**src/rtl/fifo_wr_ctrl.sv**
```systemverilog
// rtl/fifo_wr_ctrl.sv - write-domain pointer, full/level and overflow controller for the async FIFO
// Synchronizes the read Gray pointer and derives full, level and almost-full from it pessimistically.
module fifo_wr_ctrl #(
  parameter int A_SIZE      = 3,
  parameter int P_SIZE      = A_SIZE + 1,
  parameter int AF_LEVEL    = 6,
  parameter int SYNC_STAGES = 2
) (
  input  logic              w_clk,
  input  logic              w_rst,
  input  logic              w_inc,
  input  logic              w_ovf_clr,
  input  logic [P_SIZE-1:0] r_gptr,
  output logic [A_SIZE-1:0] w_addr,
  output logic [P_SIZE-1:0] w_gptr,
  output logic              w_full,
  output logic              w_almost_full,
  output logic [P_SIZE-1:0] w_level,
  output logic              w_ovf
);

  localparam logic [P_SIZE-1:0] AF_THRESH = P_SIZE'(AF_LEVEL);

  logic [P_SIZE-1:0] sync_q [SYNC_STAGES];
  logic [P_SIZE-1:0] sync_d [SYNC_STAGES];
  logic [P_SIZE-1:0] rq_g;
  logic [P_SIZE-1:0] rq_b;

  logic [P_SIZE-1:0] wbin_q, wbin_d;
  logic [P_SIZE-1:0] gptr_q, gptr_d;
  logic [P_SIZE-1:0] level_q, level_d;
  logic              full_q, full_d;
  logic              af_q, af_d;
  logic              ovf_q, ovf_d;
  logic              push;

  always_comb begin
    sync_d[0] = r_gptr;
    for (int i = 1; i < SYNC_STAGES; i++) begin
      sync_d[i] = sync_q[i-1];
    end
  end

  assign rq_g = sync_q[SYNC_STAGES-1];

  // Each binary bit is the XOR of all Gray bits at or above it.
  always_comb begin
    rq_b = '0;
    for (int i = 0; i < P_SIZE; i++) begin
      rq_b[i] = ^(rq_g >> i);
    end
  end

  always_comb begin
    push    = w_inc & ~full_q;
    wbin_d  = wbin_q + {{(P_SIZE-1){1'b0}}, push};
    gptr_d  = wbin_d ^ (wbin_d >> 1);
    // Full when the write pointer is exactly one lap ahead of the synchronized read pointer.
    full_d  = (gptr_d == {~rq_g[P_SIZE-1:P_SIZE-2], rq_g[P_SIZE-3:0]});
    level_d = wbin_d - rq_b;
    af_d    = (level_d >= AF_THRESH);
    ovf_d   = ovf_q;
    if (w_inc & full_q) begin
      ovf_d = 1'b1;
    end else if (w_ovf_clr) begin
      ovf_d = 1'b0;
    end
  end

  always_ff @(posedge w_clk or posedge w_rst) begin
    if (w_rst) begin
      for (int i = 0; i < SYNC_STAGES; i++) begin
        sync_q[i] <= '0;
      end
      wbin_q  <= '0;
      gptr_q  <= '0;
      level_q <= '0;
      full_q  <= 1'b0;
      af_q    <= 1'b0;
      ovf_q   <= 1'b0;
    end else begin
      for (int i = 0; i < SYNC_STAGES; i++) begin
        sync_q[i] <= sync_d[i];
      end
      wbin_q  <= wbin_d;
      gptr_q  <= gptr_d;
      level_q <= level_d;
      full_q  <= full_d;
      af_q    <= af_d;
      ovf_q   <= ovf_d;
    end
  end

  assign w_addr        = wbin_q[A_SIZE-1:0];
  assign w_gptr        = gptr_q;
  assign w_full        = full_q;
  assign w_almost_full = af_q;
  assign w_level       = level_q;
  assign w_ovf         = ovf_q;

endmodule

```
**config.mk**
```make
export PLATFORM = ihp-sg13g2
export DESIGN_NAME = fifo_wr_ctrl
export DESIGN_NICKNAME = d
export VERILOG_FILES = /design/src/rtl/fifo_wr_ctrl.sv
export SDC_FILE = /design/constraint.sdc
export NUM_CORES = 1
export LEC_CHECK = 0
export ABC_AREA = 1
export ABC_CLOCK_PERIOD_IN_PS = 2100
export BUFFER_PORTS_ARGS = -buffer_cell sg13g2_buf_2
export CAP_MARGIN = 20
export CORE_MARGIN = 30
export CORE_UTILIZATION = 30
export DETAILED_ROUTE_END_ITERATION = 6
export GPL_TIMING_DRIVEN = 0
export PLACE_DENSITY_LB_ADDON = 0.1
export SETUP_SLACK_MARGIN = 0.15
export SLEW_MARGIN = 20
export SYNTH_ARGS = -nofsm -noshare
export SYNTH_HDL_FRONTEND = slang
export SYNTH_SLANG_ARGS = --single-unit
```
**constraint.sdc**
```tcl
create_clock -name w_clk -period 2.1 [get_ports w_clk]
set_input_delay 0.105 -clock w_clk [delete_from_list [all_inputs] [get_ports w_clk]]
set_output_delay 0.105 -clock w_clk [all_outputs]
set_load 0.005 [all_outputs]
```
After elaboration in Yosys (flattened, before gate mapping)
Cells that the tools add are included.
W data, S select, Z words.
Storage, ports and cells
  bits in registers: 23
  bits in latches: 0
  memory bits (writable): 0
  memory bits (read-only): 0
  input bits: 8
  output and inout port bits: 14
  memories: 0
Operators by class
  $add $sub $neg: 2
  multipliers: 0
  divide/modulo/power cells: 0
  magnitude comparators: 1
  equality and inequality tests: 1
  shift operators: 0
  multiplexer cells: 2
  bitwise operators: 5
  reduce and logical (&&, ||, !) cells: 5
Operators with widths (count)
  $reduce_xor A4 Y1: 4
  $add A4 B1 Y4: 1
  $eq A4 B4 Y1: 1
  $ge A4 B3 Y1 const B: 1
  $sub A4 B4 Y4: 1
  $xor A4 B3 Y4: 1
  $and A1 B1 Y1: 2
  $mux W1: 2
  $not A2 Y2: 1
  $reduce_bool A2 Y1: 1
  $not A1 Y1: 1

Depth between registers and ports, before layout
Gate-level depths: netlist (run 1).
  depth after elaboration: 5
  gate-level depth with buffers: 12
  gate-level depth less buffers: 12

Least setup slack after synthesis (run 1)
Ideal clock, no wire load.
  path type: flip-flop to flip-flop
  start: reg sync_q (netlist bit rq_g[2])
  end: reg af_q (netlist: w_almost_full)
  data arrival time: 0.909 ns
  required time: 1.979 ns
  setup slack: 1.070 ns
  stages on the path, launching flop included: 10
  clock period less this slack: 1.030 ns
  path through: dfrbpq_1 > xor2_1 > nand2_2 > nand3_1 > nand3_1 > nand2_2 > nand2_2 > nand2_2 > nand3_1 > nand3_1
Between the ends
  cells in the longest elaborated chain, start to end: 3
Ends and longest elaborated chain
  start: declaration: RTL line 24  | logic [P_SIZE-1:0] sync_q [SYNC_STAGES];
  start signal: indexed assignment: RTL line 83  | sync_q[i] <= sync_d[i];
  $reduce_xor A4 Y1: RTL line 50  | rq_b[i] = ^(rq_g >> i);
  $sub A4 B4 Y4 (*): RTL line 60  | level_d = wbin_d - rq_b;
  $ge A4 B3 Y1 (*): RTL line 61  | af_d = (level_d >= AF_THRESH);
  via af_d: RTL line 33  | logic af_q, af_d;
  end signal: assignment: RTL line 79  | af_q <= 1'b0;
  end signal: assignment: RTL line 89  | af_q <= af_d;
  end: declaration: RTL line 33
Mark *: on every way through the listed nets, which the timed path passes. The rest lies on a longest branch.
A chain may end at the register's enable or synchronous reset.

Worst setup path after layout (run 1)
  start: reg wbin_q[0]
  end: reg af_q (netlist: w_almost_full)
Between the ends
  cells in the longest elaborated chain, start to end: 3
Ends and longest elaborated chain
  start: declaration: RTL line 29  | logic [P_SIZE-1:0] wbin_q, wbin_d;
  start signal: assignment: RTL line 85  | wbin_q <= wbin_d;
  $add A4 B1 Y4: RTL line 56  | wbin_d = wbin_q + {{(P_SIZE-1){1'b0}}, push};
  $sub A4 B4 Y4: RTL line 60
  $ge A4 B3 Y1: RTL line 61
  via af_d: RTL line 33
The timed path passes the listed nets, and every way through them passes these cells.

==> flow_metrics.tcl, run 1 <==
set metrics [dict create \
    area_delta_synth_final_pct 21.4 \
    switching_power_mw 0.345 \
    yosysTopAreaCell "dfrbpq_1" \
    cts_hold_buf 4 \
    cp_max_fo 4 \
    routedWlPerCell_um 23.2 \
    drcViolationCount 0 \
    gp_congestion 0.473 \
    clockBufferDepth 2 \
    numCtsBuffers 5 \
    finalCritPeriodShare 0.563 \
    crit_type "flop to flop" \
    rows 19 \
    syn_avg_cell_area_um2 20.1 \
    wl_um 2760 \
    startpoint "wbin_q[0]" \
    cts_setup_buffers 0 \
    crit_chain "nand3_1, nand3b_1, xnor2_1, xnor2_1, nand3_1, nand3_1" \
    pin_count 22 \
    taps 0 \
    dieArea_um2 18200 \
    final_cells 119 \
    fin_crit_ns 1.18 \
    drive_gt1_frac 0.328 \
    startpoint_type "flop" \
    reg2reg_to "w_almost_full" \
    synth_nets 92 \
    leakagePower_nw 219 \
    pwr_density_cell_nw_per_um2 681 \
    p_int_mw 1.05 \
    metal3_length_um 1250 \
    post_cts_resize_count 0 \
    hold_viol 0 \
    fin_ws_ns 0.918 \
    clock-sinks 22 \
    setup_viol 0 \
    synthFlopType "dfrbpq_1" \
    dp_hpwl_um 2240 \
    worst_slew_margin_rel 0.906 \
    grt_pass1_wl_um 4240 \
    first_pass_iters 4 \
    cp.required_ns 2.17 \
    synth_top_area_frac 0.639 \
    wl_metal2_um 1510 \
    nets 127 \
    yosysSeqAreaShare 0.639 \
    fillers 328 \
    outcome "completed" \
    rsz0062_at_grt "false" \
    tritoncts "done" \
    r2r_cells 6 \
    cp_top_family "simple AND/OR/NAND/NOR gates" \
    path_depth 6 \
    drv_fanout 0 \
    reg2reg_setup_slack_ns 0.92 \
    critPathMostFrequentCell "nand3_1" \
    first_global_vias 653 \
    portBuffers 21 \
    clk_pin_slew_ns 0.04 \
    worst_pin_slew_ns 0.235 \
    pwr-share-comb 0.308 \
    htree_levels 2 \
    yosys-top-cells-count "22 x dfrbpq_1, 10 x nand2_2" \
    dp_cells 108 \
    vias_per_cell 5.00 \
    synthTopCellsByArea "dfrbpq_1 64%, xnor2_1 7.7%, nand2_2 6.5%" \
    finalMaxSlewViolations 0 \
    finalClockSkew_ns 0.00386 \
    fp.dieW_um 135 \
    clkLatencyLatePin_ns 0.19 \
    crit_path_end_kind "flop" \
    min_to "w_ovf" \
    slowest_delay_ns 0.22 \
    swShare 0.247 \
    maxCapViolations 0 \
    p_seq_frac 0.563 \
    vdd_drop_max_mv 3.16 \
    netlist_area_um2 1690 \
    worstReg2RegStart "wbin_q[0]" \
    drtAntennaViolNets 0 \
    fmaxAchievable_mhz 846 \
    cts_root_buffer "buf_4" \
    grt_antenna_before_repair 0 \
    setup_tns_ns 0 \
    ys_types 17 \
    drtIter0Drc 12 \
    cp_slowest_cell "dfrbpq_1" \
    arrival_ns 1.25 \
    synth_most_common_cell "dfrbpq_1" \
    core_area_um2 5340 \
    num_antenna_cells 0 \
    grt_start_max_net_pins 9 \
    hp-class "primary input to flop" \
    track_usage 0.0228 \
    synth_seq_cells 22 \
    wl_metal4_um 6 \
    cp_num_buf_inv 0 \
    hp-start "w_ovf_clr" \
    grt_overflow_total 0 \
    dp_slack_ns 0.936 \
    synthCells 84 \
    vias 595 \
    clockPowerShare 0.129 \
    die-height_um 135 \
    ys.warnings.count 1 \
    min_path_cells 2 \
    start_util 0.316 \
]
==> final cells by class <==
type	instances	area, um^2	share of cell area
clock buffers	5	72.6	0.0354
clock inverters	2	10.9	0.00531
inverters	11	67.1	0.0328
multi-input cells	51	543	0.265
flip-flops and latches	22	1080	0.526
repair buffers	28	278	0.136
==> per-stage QoR <==
| step | area (um^2) | utilization | hold slack (ns) | total power, mW |
|---|---|---|---|---|
| global route | 2050 | 0.383 | 0.0423 | 1.50 |
| floorplan | 1690 | - | 0.137 | 1.07 |
| finish | 2050 | 0.383 | 0.0497 | 1.40 |
| CTS | 2050 | 0.383 | 0.0426 | 1.43 |
| detailed placement | 1900 | 0.356 | 0.184 | 1.24 |
| global placement | 1880 | 0.351 | 0.184 | 1.23 |
==> worst max path at each step <==
stage / end / slack, ns
2_1_floorplan: w_almost_full / 1.07
3_3_place_gp: w_almost_full / 0.97
3_5_place_dp: w_almost_full / 0.94
4_1_cts: w_almost_full / 0.90
5_1_grt: w_almost_full / 0.77
6_report: w_almost_full / 0.92
==> metal layers <==
layer   part of all wire  GRT usage
Metal3              0.45     0.0382
Metal4            0.0022          0
Metal2              0.55     0.0545
Metal5                 0          0
==> power by group through the flow <==
| stage | Combinational, mW | Clock (mW) | Sequential, mW |
|---|---|---|---|
| final | 0.429 | 0.180 | 0.786 |
| after global routing | 0.496 | 0.204 | 0.795 |
| after CTS | 0.451 | 0.188 | 0.788 |
| after detailed placement | 0.444 | 0 | 0.794 |
| after global placement | 0.440 | 0 | 0.792 |
| after floorplan | 0.279 | 0 | 0.794 |
==> placed cells by master (no fill, tap or decap), drive strengths merged <==
master / netlist / final
dlygate4sd3: 0 / 4
xor2: 3 / 3
nand3: 9 / 9
and2: 1 / 1
xnor2: 9 / 9
nand2: 19 / 19
nand2b: 4 / 4
o21ai: 2 / 2
dfrbpq: 22 / 22
nor4: 1 / 1
nand4: 1 / 1
nand3b: 1 / 1
a21oi: 1 / 1
buf: 0 / 29
inv: 11 / 13
==> kinds of logic after synthesis <==
logic type	share of synthesized area
and+or+nand+nor	0.202
DFF	0.639
xor gates and xnor gates	0.103
buffers and inverters	0.0398
AOI/OAI and AO/OA	0.0161
==> state kept, by name (all words and copies together) (netlist names) <==
name / count
rq_g: 4
sync_d: 4
w_almost_full: 1
w_full: 1
w_gptr: 4
w_level: 4
w_ovf: 1
wbin_q: 3
==> worst reg2reg max path, stage delays in order (launching register included) <==
cell	delay [ns]
dfrbpq_1	0.22
nand3_1	0.11
nand3b_1	0.18
xnor2_1	0.15
xnor2_1	0.18
nand3_1	0.15
nand3_1	0.07
Power figures use the tool's default switching activity.
==> run 2, diff against run 1 <==
ABC_CLOCK_PERIOD_IN_PS = 1200   (was 2100)
clock period = 1.2 ns   (was 2.1 ns; I/O delays follow)
==> flow_metrics.tcl, run 2 (synthesized netlist as in run 1, its figures left out) <==
set metrics [dict create \
    outcome "completed" \
    tritoncts "done" \
    finalCritPeriodShare 0.937 \
    dp_slack_ns 0.0360 \
    dieArea_um2 18200 \
    dp_hpwl_um 2240 \
    worst_slew_margin_rel 0.907 \
    grt_overflow_total 0 \
    clockPowerShare 0.125 \
    dp_cells 108 \
    pwr_density_cell_nw_per_um2 1170 \
    startpoint_type "flop" \
    portBuffers 21 \
    final_cells 130 \
    drcViolationCount 0 \
    crit_type "flop to flop" \
    drtAntennaViolNets 0 \
    taps 0 \
    setup_viol 0 \
    most-common-layout-cells "22 x buf_2, 18 x dfrbpq_1, 12 x buf_1" \
    drive_gt1_frac 0.338 \
    drtIter0Drc 15 \
    hp-class "primary input to flop" \
    first_pass_iters 4 \
    wl_um 2870 \
    track_usage 0.0239 \
    nets 138 \
    drv_fanout 0 \
    vias 636 \
    crit_path_end_kind "flop" \
    leakagePower_nw 214 \
    clock-sinks 22 \
    numCtsBuffers 5 \
    core_area_um2 5340 \
    num_antenna_cells 0 \
    fillers 328 \
    clkLatencyLatePin_ns 0.19 \
    cp.required_ns 1.27 \
    fmaxAchievable_mhz 889 \
    hold_viol 0 \
    p_seq_frac 0.548 \
    area_delta_synth_final_pct 27.2 \
    pin_count 22 \
    cts_root_buffer "buf_4" \
    multiInputGateArea_um2 543 \
    grt_start_max_net_pins 9 \
    first_global_vias 690 \
    vias_per_cell 4.89 \
    arrival_ns 1.19 \
    p_int_mw 1.89 \
    clockBufferDepth 2 \
    rows 19 \
    cp_max_fo 3 \
    die-height_um 135 \
    fp.dieW_um 135 \
    htree_levels 2 \
    finalClockSkew_ns 0.00309 \
    grt_antenna_before_repair 0 \
    start_util 0.316 \
    maxCapViolations 0 \
    pwr-share-comb 0.327 \
    grt_pass1_wl_um 4490 \
    gp_congestion 0.473 \
    routedWlPerCell_um 22.1 \
    rsz0062_at_grt "true" \
    fin_ws_ns 0.0753 \
    worst_pin_slew_ns 0.234 \
    ff_latch_area_um2 1090 \
    finalMaxSlewViolations 0 \
    swShare 0.248 \
    vdd_drop_max_mv 4.81 \
    switching_power_mw 0.625 \
    final_common_cell "buf_2" \
    fin_crit_ns 1.12 \
    clk_pin_slew_ns 0.04 \
]
run 2: final cells by class:
class	count	area share
multi-input combinational	51	0.253
timing repair buffer	39	0.172
sequential	22	0.505
clock buffer	5	0.0338
inverter	11	0.0313
clock inverter	2	0.00507
run 2: critical path, cell delays in order (launching register included):
cell and delay, ns:
dfrbpq_2 0.20, inv_4 0.03, nand3_1 0.07, nand3b_1 0.18, xnor2_1 0.14, xnor2_1 0.18, nand2b_2 0.14, nand3_1 0.07
run 2: power by group through the flow:
stage	logic (mW)	registers, mW	clock network, mW
global placement	0.769	1.39	0
CTS	0.848	1.38	0.328
global route	0.945	1.39	0.357
detailed placement	0.778	1.39	0
finish	0.821	1.38	0.315
floorplan	0.488	1.39	0
run 2: through the flow:
| step | hold slack (ns) | power (mW) | util | instance area (um^2) | setup TNS [ns] |
|---|---|---|---|---|---|
| after CTS | 0.0497 | 2.56 | 0.400 | 2140 | 0 |
| after floorplan | 0.0922 | 1.88 | - | 1690 | 0 |
| after detailed placement | 0.151 | 2.17 | 0.356 | 1900 | 0 |
| final | 0.0592 | 2.51 | 0.402 | 2150 | 0 |
| after global placement | 0.151 | 2.16 | 0.351 | 1880 | 0 |
| after global routing | 0.0607 | 2.69 | 0.402 | 2150 | -0.103 |
run 2: final timing paths:
path,start,end,slack (ns),depth (start not counted)
worst max-delay path,w_full,w_almost_full,0.08,7
worst min-delay path,w_inc,w_ovf,0.06,3
worst max register to register,w_full,w_almost_full,0.08,7
worst min register to register,sync_d[3],rq_g[3],0.20,0
max in group asynchronous,w_rst,w_gptr[3],0.58,4
min in group asynchronous,w_rst,wbin_q[0],0.32,3
run 2: per-layer routing:
metal / track usage / vias to the layer above / wire [um]
Metal3: 0.0398 / 4 / 1270
Metal2: 0.0578 / 255 / 1600
Metal1: - / 377 / -
Metal5: 0 / - / 0
Metal4: 0 / 0 / 8
run 2: repair_timing:
action                                 in CTS  in global routing
endpoints found under the hold margin       5                  0
hold buffers                                5                  0
pin swaps                                  10                  4
setup endpoints to repair                   4                  5
resized for setup                           4                  0
setup buffers                               9                  1
==> run 3, diff against run 2 <==
CTS_BUF_LIST = sg13g2_buf_8   (was not set)
==> flow_metrics.tcl, run 3 (synthesized netlist as in run 1, its figures left out) <==
set metrics [dict create \
    taps 0 \
    routedWlPerCell_um 22.5 \
    nets 135 \
    rsz0062_at_grt "true" \
    gp_congestion 0.473 \
    cp_max_fo 3 \
    maxCapViolations 0 \
    wl_um 2850 \
    finalCritPeriodShare 0.946 \
    grt_pass1_wl_um 4410 \
    start_util 0.316 \
    setup_viol 0 \
    vdd_drop_max_mv 5.96 \
    portBuffers 21 \
    clockBufferDepth 2 \
    clkLatencyLatePin_ns 0.14 \
    drv_fanout 0 \
    worst_slew_margin_rel 0.905 \
    drtAntennaViolNets 0 \
    num_antenna_cells 0 \
    leakagePower_nw 213 \
    dieArea_um2 18200 \
    whs_ns 0.0569 \
    vias_per_cell 4.93 \
    hp-class "primary input to flop" \
    grt_start_max_net_pins 9 \
    crit_path_end_kind "flop" \
    rows 19 \
    drtIter0Drc 15 \
    grt_overflow_total 0 \
    fin_crit_ns 1.13 \
    min_path_cells 2 \
    clk_pin_slew_ns 0.03 \
    htree_levels 2 \
    worst_pin_slew_ns 0.237 \
    fmaxAchievable_mhz 881 \
    core_area_um2 5340 \
    drive_gt1_frac 0.346 \
    track_usage 0.0236 \
    first_pass_iters 4 \
    first_global_vias 678 \
    finalClockSkew_ns 0.00208 \
    startpoint_type "flop" \
    pwr_density_cell_nw_per_um2 1230 \
    dp_cells 108 \
    cp.required_ns 1.22 \
    tritoncts "done" \
    numCtsBuffers 5 \
    drcViolationCount 0 \
    clock-sinks 22 \
    grt_antenna_before_repair 0 \
    r2r_cells 7 \
    fillers 328 \
    most-common-layout-cells "21 x buf_2, 18 x dfrbpq_1, 11 x nand2_2, 11 x inv_1, 11 x buf_1" \
    vias 626 \
    hold_viol 0 \
    utilization 0.405 \
    arrival_ns 1.15 \
    pin_count 22 \
    fp.dieW_um 135 \
    area_delta_synth_final_pct 28.2 \
    finalMaxSlewViolations 0 \
    final_common_cell "buf_2" \
    fin_ws_ns 0.0650 \
    dp_slack_ns 0.0360 \
    outcome "completed" \
    crit_type "flop to flop" \
    die-height_um 135 \
    dp_hpwl_um 2240 \
    design_area_um2 2160 \
    cts_root_buffer "buf_8" \
    placed_area_um2 1900 \
    final_cells 127 \
]
==> run 3: worst max-delay path: stages (launching register included) <==
cell      delay [ns]
dfrbpq_2        0.19
inv_4           0.03
nand3_1         0.09
nand3b_1        0.18
xnor2_1         0.15
xnor2_1         0.18
nand2b_2        0.14
nand3_1         0.07
==> run 3: area by class of cell <==
type	count	area [um^2]	area share
Clock buffer	5	118	0.0545
Clock inverter	2	10.9	0.00503
Inverter	11	67.1	0.0310
Multi-Input combinational cell	51	546	0.253
Sequential cell	22	1090	0.502
Timing Repair Buffer	36	336	0.155
==> run 3: path summary, 6_finish.rpt <==
path                           start             to  slack [ns]
setup / recovery              w_full  w_almost_full        0.07
hold / removal             w_ovf_clr          w_ovf        0.06
setup reg to reg              w_full  w_almost_full        0.07
hold reg to reg            sync_d[3]        rq_g[3]        0.19
max in group asynchronous      w_rst      w_gptr[3]        0.54
min in group asynchronous      w_rst      wbin_q[0]        0.36
==> run 3: per-stage QoR <==
stage	total power, mW	TNS [ns]
CTS	2.72	0
finish	2.67	0
global placement	2.16	0
floorplan	1.88	0
global route	2.85	-0.125
detailed placement	2.17	0
==> run 3: what timing repair did <==
action,4_1_cts,5_1_grt
pin swaps,10,5
gates cloned,0,0
hold buffers,4,0
resized for setup,2,3
endpoints found under the hold margin,4,0
endpoints found under the setup margin,4,5
setup buffers,7,1
==> run 3: where the power goes <==
group | switching, mW | internal [mW]
sequential | 0.0660 | 1.32
clock | 0.178 | 0.312
combinational | 0.395 | 0.396
total | 0.639 | 2.03
==> run 3: layer usage <==
layer / up-vias / wire length, um / part of all wire / GRT usage
Metal1: 370 / - / - / -
Metal5: - / 0 / 0 / 0
Metal2: 250 / 1590 / 0.56 / 0.0570
Metal4: 0 / 12 / 0.0042 / 0
Metal3: 6 / 1250 / 0.44 / 0.0394
